$ cat src/rtl/cms_axis_downsizer.sv
// -----------------------------------------------------------------------------
// cms_axis_downsizer
//
// Packs 96-bit trace items ({pc[63:0], instr[31:0]}) into a 64-bit AXI-Stream.
// Two consecutive items become three fully packed beats. An item carrying
// tlast closes the packet: if it leaves a 32-bit residue, that residue goes
// out as a zero-padded beat with tkeep = 8'h0F. Lower byte lanes of each beat
// carry earlier stream bytes. Free-running wrapping counters report accepted
// items and accepted beats.
//
// Ports
//   clk, rst_n          single clock, asynchronous active-low reset
//   S_AXIS_tvalid/ready item handshake (tready is combinational on state and
//                       M_AXIS_tready only, never on S_AXIS_tvalid)
//   S_AXIS_tdata        item: [31:0] = instr, [95:32] = pc
//   S_AXIS_tlast        last item of packet
//   M_AXIS_tvalid/ready beat handshake (registered output slot)
//   M_AXIS_tdata        packed 64-bit beat
//   M_AXIS_tkeep        8'hFF for full beats, 8'h0F for the padded flush beat
//   M_AXIS_tlast        last beat of packet
//   items_count         accepted input items, wraps at 2^32
//   beats_count         accepted output beats, wraps at 2^32
//
// Only XLEN = 64 and OUT_WIDTH = 64 are supported.
// -----------------------------------------------------------------------------
module cms_axis_downsizer #(
    parameter int unsigned XLEN      = 64,
    parameter int unsigned OUT_WIDTH = 64
) (
    input  logic                   clk,
    input  logic                   rst_n,

    input  logic                   S_AXIS_tvalid,
    output logic                   S_AXIS_tready,
    input  logic [XLEN+31:0]       S_AXIS_tdata,
    input  logic                   S_AXIS_tlast,

    output logic                   M_AXIS_tvalid,
    input  logic                   M_AXIS_tready,
    output logic [OUT_WIDTH-1:0]   M_AXIS_tdata,
    output logic [OUT_WIDTH/8-1:0] M_AXIS_tkeep,
    output logic                   M_AXIS_tlast,

    output logic [31:0]            items_count,
    output logic [31:0]            beats_count
);

    // P0:    no residue held
    // P1:    upper 32 bits of the previous item held in res_q[31:0]
    // P2:    a full 64-bit residue (pc of the second item) waits for the slot
    // FLUSH: a 32-bit residue must go out as a padded final beat
    typedef enum logic [1:0] {
        ST_P0    = 2'd0,
        ST_P1    = 2'd1,
        ST_P2    = 2'd2,
        ST_FLUSH = 2'd3
    } state_t;

    state_t                 state_q, state_d;
    logic [OUT_WIDTH-1:0]   res_q, res_d;
    logic                   pend_last_q, pend_last_d;

    logic                   m_valid_q, m_valid_d;
    logic [OUT_WIDTH-1:0]   m_data_q, m_data_d;
    logic [OUT_WIDTH/8-1:0] m_keep_q, m_keep_d;
    logic                   m_last_q, m_last_d;

    logic [31:0]            items_count_q, items_count_d;
    logic [31:0]            beats_count_q, beats_count_d;

    logic                   slot_free;
    logic                   s_ready;
    logic                   s_accept;
    logic                   m_accept;

    // The slot may be (re)loaded whenever it is empty or being drained this
    // cycle, which is what lets a beat handshake and a new load share a cycle.
    assign slot_free = !m_valid_q || M_AXIS_tready;
    assign m_accept  = m_valid_q && M_AXIS_tready;

    always_comb begin
        state_d     = state_q;
        res_d       = res_q;
        pend_last_d = pend_last_q;
        m_valid_d   = m_valid_q;
        m_data_d    = m_data_q;
        m_keep_d    = m_keep_q;
        m_last_d    = m_last_q;
        s_ready     = 1'b0;
        s_accept    = 1'b0;

        // Drained and not refilled below: slot goes empty.
        if (slot_free) begin
            m_valid_d = 1'b0;
        end

        case (state_q)
            ST_P0: begin
                s_ready = slot_free;
                if (slot_free && S_AXIS_tvalid) begin
                    s_accept       = 1'b1;
                    m_valid_d      = 1'b1;
                    m_data_d       = S_AXIS_tdata[63:0];
                    m_keep_d       = '1;
                    m_last_d       = 1'b0;
                    res_d[31:0]    = S_AXIS_tdata[95:64];
                    state_d        = S_AXIS_tlast ? ST_FLUSH : ST_P1;
                end
            end

            ST_P1: begin
                s_ready = slot_free;
                if (slot_free && S_AXIS_tvalid) begin
                    s_accept    = 1'b1;
                    m_valid_d   = 1'b1;
                    m_data_d    = {S_AXIS_tdata[31:0], res_q[31:0]};
                    m_keep_d    = '1;
                    m_last_d    = 1'b0;
                    res_d       = S_AXIS_tdata[95:32];
                    pend_last_d = S_AXIS_tlast;
                    state_d     = ST_P2;
                end
            end

            ST_P2: begin
                if (slot_free) begin
                    m_valid_d = 1'b1;
                    m_data_d  = res_q;
                    m_keep_d  = '1;
                    m_last_d  = pend_last_q;
                    state_d   = ST_P0;
                end
            end

            ST_FLUSH: begin
                if (slot_free) begin
                    m_valid_d = 1'b1;
                    m_data_d  = {32'h0, res_q[31:0]};
                    m_keep_d  = 8'h0F;
                    m_last_d  = 1'b1;
                    state_d   = ST_P0;
                end
            end

            default: begin
                state_d = ST_P0;
            end
        endcase

        items_count_d = items_count_q + {31'd0, s_accept};
        beats_count_d = beats_count_q + {31'd0, m_accept};
    end

    always_ff @(posedge clk or negedge rst_n) begin
        if (!rst_n) begin
            state_q       <= ST_P0;
            res_q         <= '0;
            pend_last_q   <= 1'b0;
            m_valid_q     <= 1'b0;
            m_data_q      <= '0;
            m_keep_q      <= '0;
            m_last_q      <= 1'b0;
            items_count_q <= '0;
            beats_count_q <= '0;
        end else begin
            state_q       <= state_d;
            res_q         <= res_d;
            pend_last_q   <= pend_last_d;
            m_valid_q     <= m_valid_d;
            m_data_q      <= m_data_d;
            m_keep_q      <= m_keep_d;
            m_last_q      <= m_last_d;
            items_count_q <= items_count_d;
            beats_count_q <= beats_count_d;
        end
    end

    assign S_AXIS_tready = s_ready;
    assign M_AXIS_tvalid = m_valid_q;
    assign M_AXIS_tdata  = m_data_q;
    assign M_AXIS_tkeep  = m_keep_q;
    assign M_AXIS_tlast  = m_last_q;
    assign items_count   = items_count_q;
    assign beats_count   = beats_count_q;

endmodule

$ cat config.mk
export PLATFORM = ihp-sg13g2
export DESIGN_NAME = cms_axis_downsizer
export DESIGN_NICKNAME = d
export VERILOG_FILES = /design/src/rtl/cms_axis_downsizer.sv
export SDC_FILE = /design/constraint.sdc
export NUM_CORES = 1
export LEC_CHECK = 0
export CAP_MARGIN = 5
export CORE_AREA = 20 20 200 203
export CTS_CLUSTER_SIZE = 7
export DETAILED_ROUTE_END_ITERATION = 10
export DIE_AREA = 0 0 220 223
export DONT_BUFFER_PORTS = 1
export PLACE_DENSITY = 0.77
export SETUP_SLACK_MARGIN = 0.4
export SYNTH_ARGS = -nofsm -noshare
export SYNTH_HDL_FRONTEND = slang
export SYNTH_SLANG_ARGS = --single-unit
export TNS_END_PERCENT = 20
$ cat constraint.sdc
create_clock -name clk -period 3.4 [get_ports clk]
set_input_delay 0.17 -clock clk [delete_from_list [all_inputs] [get_ports clk]]
set_output_delay 0.17 -clock clk [all_outputs]
set_load 0.01 [all_outputs]
After elaboration in Yosys (flattened, before gate mapping)
Index checks and enable logic that the tools add are counted.
- add/subtract/negate cells: 2
- eq/ne operators: 9
- multiplexer cells: 28
- reductions and logical operators: 13
- operators with widths (kind ; number):
    64-bit two-way mux ; 4
    64-bit case mux with 4 select lines ; 1
    32-bit by 1-bit adder with 32-bit output ; 2
    32-bit two-way mux ; 2
    32-bit case mux with 2 select lines ; 1
    8-bit two-way mux ; 3
    8-bit case mux with 3 select lines ; 1
    1-bit two-way mux ; 9
    3-bit AND reduction ; 3
    2-bit two-way mux ; 4
    2-bit != test (second input constant) ; 4
    2-bit case mux with 3 select lines ; 1
    2-bit == test (second input constant) ; 2
    2-bit by 1-bit != test with 1-bit output (second input constant) ; 2
    4-bit AND reduction ; 1
    2-bit OR reduction ; 2
    1-bit case mux with 3 select lines ; 1
    2-bit by 1-bit == test with 1-bit output (second input constant) ; 1
    1-bit logical AND ; 2
    2-bit zero test ; 1
    1-bit case mux with 2 select lines ; 1
    2-bit AND reduction ; 1
    2-bit nonzero test ; 1
    1-bit zero test ; 1
    1-bit logical OR ; 1
- register bits after elaboration: 205
- bits of input ports: 101
- output and inout bits: 139
- word-level logic and storage cells: 62

Logic depth before layout (Yosys ltp)
Gate-level depths: netlist of the first run.
- word-level depth: 6
- depth in mapped cells: 8
- gate-level depth less buffers: 4

Least setup slack after synthesis of the first run
No wires, ideal clock.
- path type: register to register
- start point: register items_count_q[4] (netlist: items_count[4])
- end point: register items_count_q[26] (netlist: items_count[26])
- setup time: 0.124 ns
- arrival time: 1.100 ns
- data required time: 3.276 ns
- setup slack: 2.175 ns
- stages on the path, launching flop included: 9
- path buffers: 4
- period minus slack after synthesis: 1.225 ns
- path through: dfrbpq_1 -> buf_16 -> nand3_1 -> buf_4 -> or4_1 -> buf_8 -> buf_16 -> nor4_2 -> xor2_1
- longest elaborated chain between the ends: 1
- ends and longest elaborated chain (item ; line ; RTL):
    start, declared ; 68 ; logic [31:0] items_count_q, items_count_d;
    start signal, assigned ; 173 ; items_count_q <= items_count_d;
    32-bit by 1-bit adder with 32-bit output ; 150 ; items_count_d = items_count_q + {31'd0, s_accept};
    via items_count_d[26] ; 68 ;
The timed path passes the listed nets, and every way through them passes these cells.
A chain may end at the register's enable or synchronous reset.

Worst setup path after layout of the first run
- start point: register m_valid_q (netlist: M_AXIS_tvalid)
- end point: register m_data_q[10] (netlist: M_AXIS_tdata[10])
- longest elaborated chain between the ends: 5
- elaborated cells on any way between the ends: 8
- those cells by class: eq/ne: 4; reduce/logical: 4
- ends and longest elaborated chain (item ; line ; RTL):
    start, declared ; 63 ; logic m_valid_q, m_valid_d;
    start signal, assigned ; 169 ; m_valid_q <= m_valid_d;
    1-bit zero test * ; 78 ; assign slot_free = !m_valid_q || M_AXIS_tready;
    1-bit logical OR * ; 78 ;
    1-bit logical AND ; 100, 113 ;
    2-bit != test (no source line) ; -- ;
    4-bit AND reduction (no source line) * ; -- ;
    end signal, assigned ; 170 ; m_data_q <= m_data_d;
    end, declared ; 64 ; logic [OUT_WIDTH-1:0] m_data_q, m_data_d;
Every way passes the cells marked *; elsewhere a longest branch is shown, timed or not.

==> flow_metrics.tcl, run 1 <==
set metrics [dict create \
    routedWlPerCell_um 38.2 \
    fin_setup_tns_ps 0 \
    initial_core_util_pct 54.9 \
    critPathSlowestCell "dfrbpq_1" \
    synth_top_area_share_pct 55.7 \
    pre_cts_slack_ps 1650 \
    synth-seq-area-share_pct 55.7 \
    max_slew_margin_pct 76.4 \
    cp_slowest_stage_delay_ps 280 \
    cts_resized 0 \
    core_um2 31900 \
    start_kind "flop" \
    fmax_mhz 566 \
    cts_tree "done" \
    rr_startpoint "M_AXIS_tvalid" \
    syn_area_per_cell_um2 20.9 \
    portBuffers 0 \
    tightest_slew_ps 591 \
    cpMostUsedCell "buf_1" \
    synth.area.top_cells "dfrbpq_1 56%, mux2_1 13%, a21oi_1 3.4%" \
    ant_nets 0 \
    syn-cell-area_um2 17500 \
    endpoint "M_AXIS_tdata[10]" \
    violations "hold timing, fanout limit" \
    nFillCells 1441 \
    path_class "flop to flop" \
    r2r-end "M_AXIS_tdata[10]" \
    first_pass_iters 5 \
    synthTopCellsByCount "199 x dfrbpq_1, 128 x mux2_1, 66 x a21oi_1" \
    drive_gt1_share_pct 8.47 \
    setup.worst_path.start "M_AXIS_tvalid" \
    area_growth_pct 13.8 \
    yosysMostFrequentCell "dfrbpq_1" \
    hp-class "primary input to async pin" \
    slew_viol_final 0 \
    dp_hpwl_um 26200 \
    p_leak_uw 0.915 \
    finalHoldViolations 38 \
    run_status "finished, violations left" \
    routabilityCongestion 0.581 \
    reg2reg_slack_ps 1630 \
    cts_setup_buffers 0 \
    p_total_uw 7880 \
    die_width_um 220 \
    synth_ff_type "dfrbpq_1" \
    diodes 0 \
    yosysUniqueCellTypes 33 \
    p_per_area_nw_per_um2 396 \
    grt_pass1_vias 7133 \
    design_area_um2 19900 \
    holdWs_ps -53.3 \
    period_needed_ps 1770 \
    clockBufferDepth 3 \
    grt_pass1_wl_um 54900 \
    cts.sinks 199 \
    end_kind "flop" \
    drt-vias-per-instance 6.95 \
    worstSkewPairLatency_ps 370 \
    num_io_pins 240 \
    post-synth-top-area-cell "dfrbpq_1" \
    fin_crit_sh_pct 52.0 \
    ir_drop_mv 7.77 \
    worstPathMaxFanout 8 \
    ff2ff_path_depth 7 \
    finalWirelength_um 37000 \
    die_h_um 223 \
    setup_viol 0 \
    cts_buffers 49 \
    dieArea_um2 49100 \
    max_cap_violations 0 \
    cts_root_buf "buf_8" \
    crit_chain "nand2b_1 -> o21ai_1 -> buf_2 -> buf_1 -> buf_1 -> buf_1 -> mux2_1" \
    htree_levels 5 \
    antenna_found_initial 0 \
    synth_cells 839 \
    synth_nets 940 \
    clk_pin_slew_ps 30 \
    drt_iter0_drc 351 \
    ys_seq_elements 199 \
    post_dp_cell_area_um2 17100 \
    track_usage_pct 9.93 \
    drv_fanout 1 \
    cp_data_arrival_time_ps 2020 \
    taps 0 \
    setup_ws_ps 1630 \
    rows 47 \
    grt.overflow.total 0 \
    vias 6731 \
    rsz0062_at_grt "no" \
    finClkSkew_ps 7.73 \
    crit_required_ps 3650 \
    remaining_drc_errors 0 \
    grt_max_degree 188 \
    final_nets 1064 \
    synth_warnings 1 \
]
==> cell type report <==
type                            count  area (um2)  share of cell area, %
Sequential cell                   199        9750                   48.9
Multi-Input combinational cell    555        6820                   34.2
Timing Repair Buffer              144        1730                   8.67
Clock buffer                       49        1500                   7.55
Inverter                           14        81.6                  0.410
Clock inverter                      7        38.1                  0.191
==> state kept, by name, indices dropped and copies added, names as in the netlist <==
register       cells
res_q             64
state_q            2
M_AXIS_tkeep       2
M_AXIS_tlast       1
beats_count       32
M_AXIS_tdata      64
M_AXIS_tvalid      1
pend_last_q        1
items_count       32
==> layer usage <==
layer	GRT usage, %	share of wire, %	vias up	wire length [um]
Metal4	0.184	2.5	2	929
Metal1	-	-	3353	-
Metal2	24.3	51	3225	18900
Metal3	16.2	46	151	17200
Metal5	0	0.038	-	14
==> cells by family (layout without fill, tap and decap cells) <==
| logic type | Yosys count | in the layout | synth area share [%] |
|---|---|---|---|
| simple gates | 226 | 226 | 12.9 |
| flops | 199 | 199 | 55.7 |
| compound gates | 137 | 137 | 7.44 |
| mux | 128 | 128 | 13.3 |
| buf+inv | 85 | 214 | 5.38 |
| xor+xnor | 64 | 64 | 5.30 |
==> cells in the final DEF, fill, tap and decap left out, types with 4 or more instances in the layout <==
master and instances:
nand3_1 19, and2_1 36, nand2b_1 4, buf_8 33, and3_1 4, nand2_1 54
a22oi_1 32, nor3_1 6, nor4_2 16, nor2_1 40, dfrbpq_1 199, o21ai_1 38
nor4_1 5, dlygate4sd3_1 75, inv_1 20, xor2_1 33, xnor2_1 31, nor3_2 11
a21oi_1 66, buf_16 16, mux2_1 128, buf_1 68, nand4_1 17
==> per-stage QoR <==
step,cells,util (%)
5_1_grt,968,62.5
2_1_floorplan,839,-
3_3_place_gp,835,53.7
3_5_place_dp,835,53.7
6_report,968,62.5
4_1_cts,964,62.3
==> critical path, delay by kind of cell (launching register included) <==
kind / cells / cell delay [ps]
AOI/OAI and AO/OA: 1 / 170
buffers and inverters: 4 / 810
DFF: 1 / 280
muxes: 1 / 220
and+or+nand+nor: 1 / 160
==> report_power, final <==
part	total [uW]	internal (uW)	switching, uW
registers	4630	4150	477
clock network	2130	1400	724
logic	1130	618	511
total	7880	6170	1710
==> worst min-delay path by stage <==
stage | from | endpoint | slack (ps) | cells past startpoint
after floorplan | rst_n | M_AXIS_tdata[0] | 270 | 0
after global placement | S_AXIS_tvalid | M_AXIS_tvalid | 280 | 1
after detailed placement | S_AXIS_tvalid | M_AXIS_tvalid | 270 | 1
after CTS | S_AXIS_tdata[7] | M_AXIS_tdata[7] | 0.6 | 2
after global routing | S_AXIS_tdata[16] | M_AXIS_tdata[16] | 3 | 2
final | rst_n | M_AXIS_tdata[58] | -50 | 0
==> timing repair <==
item	CTS	global route
hold buffers	73	2
endpoints found under the hold margin	89	2
setup endpoints to repair	0	0
(Power assumes the default switching activity.)
==> run 2: changes to the inputs <==
clock period = 1.7 ns   (was 3.4 ns; I/O delays follow)
==> flow_metrics.tcl, run 2 (synthesis gave the netlist of run 1 again) <==
set metrics [dict create \
    track_usage_pct 10.0 \
    ir_drop_mv 9.14 \
    max_cap_violations 0 \
    holdWs_ps -137 \
    ff_latch_area_um2 9760 \
    die_h_um 223 \
    fmax_mhz 756 \
    path_class "flop to flop" \
    cts_root_buf "buf_8" \
    vias 6965 \
    post_dp_cell_area_um2 17400 \
    drv_fanout 2 \
    area_growth_pct 19.1 \
    busiest_layer "Metal2" \
    p_leak_uw 0.877 \
    hp-class "primary input to async pin" \
    grt_max_degree 200 \
    max_slew_margin_pct 67.0 \
    slew_viol_final 0 \
    final_cell_mix "195 x dfrbpq_1, 128 x mux2_1, 103 x dlygate4sd3_1, 74 x buf_1, 66 x a21oi_1" \
    grt_pass1_wl_um 55600 \
    ant_nets 0 \
    die_width_um 220 \
    dieArea_um2 49100 \
    drt_iter0_drc 400 \
    cp_data_arrival_time_ps 1570 \
    multi_input_area_um2 6830 \
    num_io_pins 240 \
    design_area_um2 20900 \
    finalWirelength_um 37600 \
    remaining_drc_errors 0 \
    tightest_slew_ps 828 \
    cts.sinks 199 \
    violations "hold timing, fanout limit" \
    grt.overflow.total 0 \
    diodes 0 \
    core_um2 31900 \
    cts_buffers 49 \
    finalHoldViolations 129 \
    drt-vias-per-instance 6.74 \
    period_needed_ps 1320 \
    cts_tree "done" \
    p_per_area_nw_per_um2 764 \
    routabilityCongestion 0.585 \
    worstPathMaxFanout 7 \
    routedWlPerCell_um 36.4 \
    worstSkewPairLatency_ps 370 \
    grt_pass1_vias 7271 \
    rows 47 \
    rsz0062_at_grt "yes" \
    finClkSkew_ps 6.70 \
    antenna_found_initial 0 \
    grtUsagemetal3_pct 16.4 \
    portBuffers 0 \
    start_kind "flop" \
    run_status "finished, violations left" \
    nFillCells 1381 \
    setup_viol 0 \
    clockBufferDepth 3 \
    dp_hpwl_um 26200 \
    fin_util_pct 65.4 \
    crit_required_ps 1950 \
    metal4_usage_pct 0.147 \
    initial_core_util_pct 54.9 \
    drive_gt1_share_pct 11.7 \
    htree_levels 5 \
    final_common_cell "dfrbpq_1" \
    reg2reg_slack_ps 380 \
    grt_util_metal2_pct 24.5 \
    fin_crit_sh_pct 77.8 \
    taps 0 \
    first_pass_iters 4 \
    final_nets 1129 \
    clk_pin_slew_ps 30 \
    end_kind "flop" \
    fin_setup_tns_ps 0 \
]
run 2: cell types whose count changed in the layout (fill, tap and decap cells not counted), sizes merged:
| cell | previous run | this run |
|---|---|---|
| buf | 118 | 155 |
| dlygate4sd3 | 75 | 103 |
run 2: timing repair:
item | in CTS | in global routing
hold buffers | 99 | 4
hold endpoints to repair | 224 | 30
setup endpoints to repair | 130 | 146
resized for setup | 6 | 10
cloned | 0 | 0
setup buffers | 5 | 12
pin swaps | 1 | 6
run 2: worst max-delay path, stage by stage (launching register included):
cell      delay [ps]
dfrbpq_1         210
buf_1            150
nor2_1           100
buf_1            180
buf_1            230
mux2_1           220
mux2_1           110
run 2: worst paths after layout:
path	start	endpoint	cells past startpoint
min in group clk	S_AXIS_tdata[31]	M_AXIS_tdata[63]	3
max in group asynchronous	rst_n	M_AXIS_tdata[60]	1
worst min-delay path	rst_n	M_AXIS_tvalid	0
worst max-delay path	state_q[1]	M_AXIS_tdata[17]	6
worst max register to register	state_q[1]	M_AXIS_tdata[17]	6
worst min register to register	res_q[6]	res_q[6]	2
run 2: through the flow:
stage / instances / setup slack (ps) / power (uW)
CTS: 1017 / 267 / 15900
floorplan: 839 / 475 / 10800
global route: 1033 / 268 / 16600
finish: 1033 / 378 / 15900
detailed placement: 857 / 228 / 11500
global placement: 857 / 209 / 11500
run 2: area by class of cell:
class,instances,area share [%]
timing repair buffer,209,12.7
inverter,14,0.391
multi-input combinational,555,32.8
sequential,199,46.8
clock inverter,7,0.183
clock buffer,49,7.21
run 2: routing by layer:
metal   share of wire (%)  routed length (um)  vias to the layer above
Metal1                  -                   -                     3467
Metal2                 51               19100                     3348
Metal3                 47               17700                      150
Metal4                2.2                 838                        0
Metal5                  0                   0                        -
run 2: report_power, final:
| part | switching [uW] | total, uW | internal [uW] |
|---|---|---|---|
| sequential | 949 | 9250 | 8300 |
| clock | 1420 | 4230 | 2810 |
| combinational | 1100 | 2460 | 1360 |
==> run 3: changes to the inputs <==
PLACE_DENSITY = 0.8   (was 0.77)
clock period = 1.09 ns   (was 1.7 ns; I/O delays follow)
==> flow_metrics.tcl, run 3 (synthesis gave the netlist of run 1 again) <==
set metrics [dict create \
    setup.worst_path.start "beats_count[9]" \
    design_area_um2 25700 \
    multi_input_area_um2 7480 \
    taps 0 \
    fin_util_pct 80.6 \
    initial_core_util_pct 54.9 \
    finalHoldViolations 72 \
    dp_hpwl_um 27500 \
    portBuffers 0 \
    finalWirelength_um 52200 \
    diodes 0 \
    clockBufferDepth 3 \
    finClkSkew_ps 10.5 \
    path_class "flop to flop" \
    worstPathMaxFanout 7 \
    ff_latch_area_um2 9920 \
    first_pass_iters 5 \
    setup_viol 48 \
    drv_fanout 1 \
    remaining_drc_errors 0 \
    drive_gt1_share_pct 42.7 \
    cts_buffers 49 \
    ff2ff_path_depth 6 \
    slew_viol_final 0 \
    cts_hold_buffers 99 \
    max_slew_margin_pct 85.0 \
    max_cap_violations 0 \
    num_io_pins 240 \
    antenna_found_initial 0 \
    cts_root_buf "buf_8" \
    die_width_um 220 \
    routabilityCongestion 0.582 \
    routedWlPerCell_um 44.4 \
    grt_pass1_wl_um 65800 \
    setup_ws_ps -192 \
    p_per_area_nw_per_um2 1110 \
    ir_drop_mv 18.7 \
    fmax_mhz 780 \
    holdWs_ps -209 \
    hp-class "primary input to async pin" \
    ant_nets 0 \
    cp_data_arrival_time_ps 1510 \
    final_nets 1266 \
    core_um2 31900 \
    dieArea_um2 49100 \
    reg2reg_slack_ps -190 \
    grt_pass1_vias 8089 \
    htree_levels 5 \
    drt-vias-per-instance 7.31 \
    rr_startpoint "beats_count[9]" \
    crit_required_ps 1320 \
    pre_cts_slack_ps -99.4 \
    final_common_cell "mux2_1" \
    tightest_slew_ps 376 \
    end_kind "flop" \
    post_dp_cell_area_um2 18500 \
    run_status "finished, violations left" \
    drt_iter0_drc 702 \
    area_growth_pct 46.9 \
    period_needed_ps 1280 \
    clk_pin_slew_ps 30 \
    cts.sinks 199 \
    fin_crit_sh_pct 118 \
    grt_max_degree 200 \
    rsz0062_at_grt "yes" \
    start_kind "flop" \
    nFillCells 919 \
    grt.overflow.total 0 \
    p_leak_uw 0.729 \
    worstSkewPairLatency_ps 380 \
    endpoint "beats_count[26]" \
    vias 8585 \
    rows 47 \
    die_h_um 223 \
    final_cell_mix "128 x mux2_1, 118 x buf_8, 103 x dfrbpq_1, 99 x dlygate4sd3_1, 96 x dfrbpq_2" \
    r2r-end "beats_count[26]" \
    cts_tree "done" \
    violations "hold timing, fanout limit, setup timing" \
    track_usage_pct 12.0 \
]
==> run 3: layer usage <==
| metal | track usage, % | wire length [um] | vias up |
|---|---|---|---|
| Metal4 | 1.50 | 4660 | 6 |
| Metal5 | 0 | 39 | - |
| Metal2 | 31.3 | 27200 | 4229 |
| Metal1 | - | - | 3775 |
| Metal3 | 17.2 | 20300 | 575 |
==> run 3: how the worst min path moves through the flow <==
stage | cells after the start | from | end | slack [ps]
floorplan | 0 | rst_n | M_AXIS_tdata[0] | 150
global placement | 1 | S_AXIS_tvalid | M_AXIS_tvalid | 160
detailed placement | 1 | S_AXIS_tvalid | M_AXIS_tvalid | 170
CTS | 0 | rst_n | M_AXIS_tdata[26] | -170
global route | 0 | rst_n | M_AXIS_tdata[24] | -190
finish | 0 | rst_n | M_AXIS_tdata[24] | -210
==> run 3: timing repair <==
item / in CTS / in global routing
setup buffers: 39 / 31
endpoints found under the setup margin: 269 / 312
pin swaps: 47 / 74
cloned: 0 / 0
gates resized for setup: 249 / 268
endpoints found under the hold margin: 218 / 55
==> run 3: power by group <==
group          internal [uW]  switching [uW]  total, uW
Combinational           4080            2850       6930
Sequential             13100            1660      14800
Clock                   4430            2450       6890
Total                  21600            6960      28600
==> run 3: through the flow <==
step / setup TNS [ps] / total power [uW] / cells / hold WS, ps
finish: -3440 / 28600 / 1175 / -209
global route: -6470 / 29300 / 1175 / -187
CTS: -169 / 26400 / 1144 / -166
detailed placement: -616 / 18400 / 945 / 166
global placement: -234 / 18300 / 945 / 162
floorplan: -289 / 16800 / 839 / 151
==> run 3: cell type report <==
type	count	area share (%)
Timing Repair Buffer	346	25.9
Clock buffer	54	5.99
Multi-Input combinational cell	555	29.1
Inverter	14	0.317
Clock inverter	7	0.148
Sequential cell	199	38.6
==> run 3: worst max-delay path, stage by stage, from the launching register on <==
cell	delay (ps)
dfrbpq_2	200
nand3_1	160
or4_1	330
buf_8	120
buf_8	80
nor3_2	100
xor2_1	160
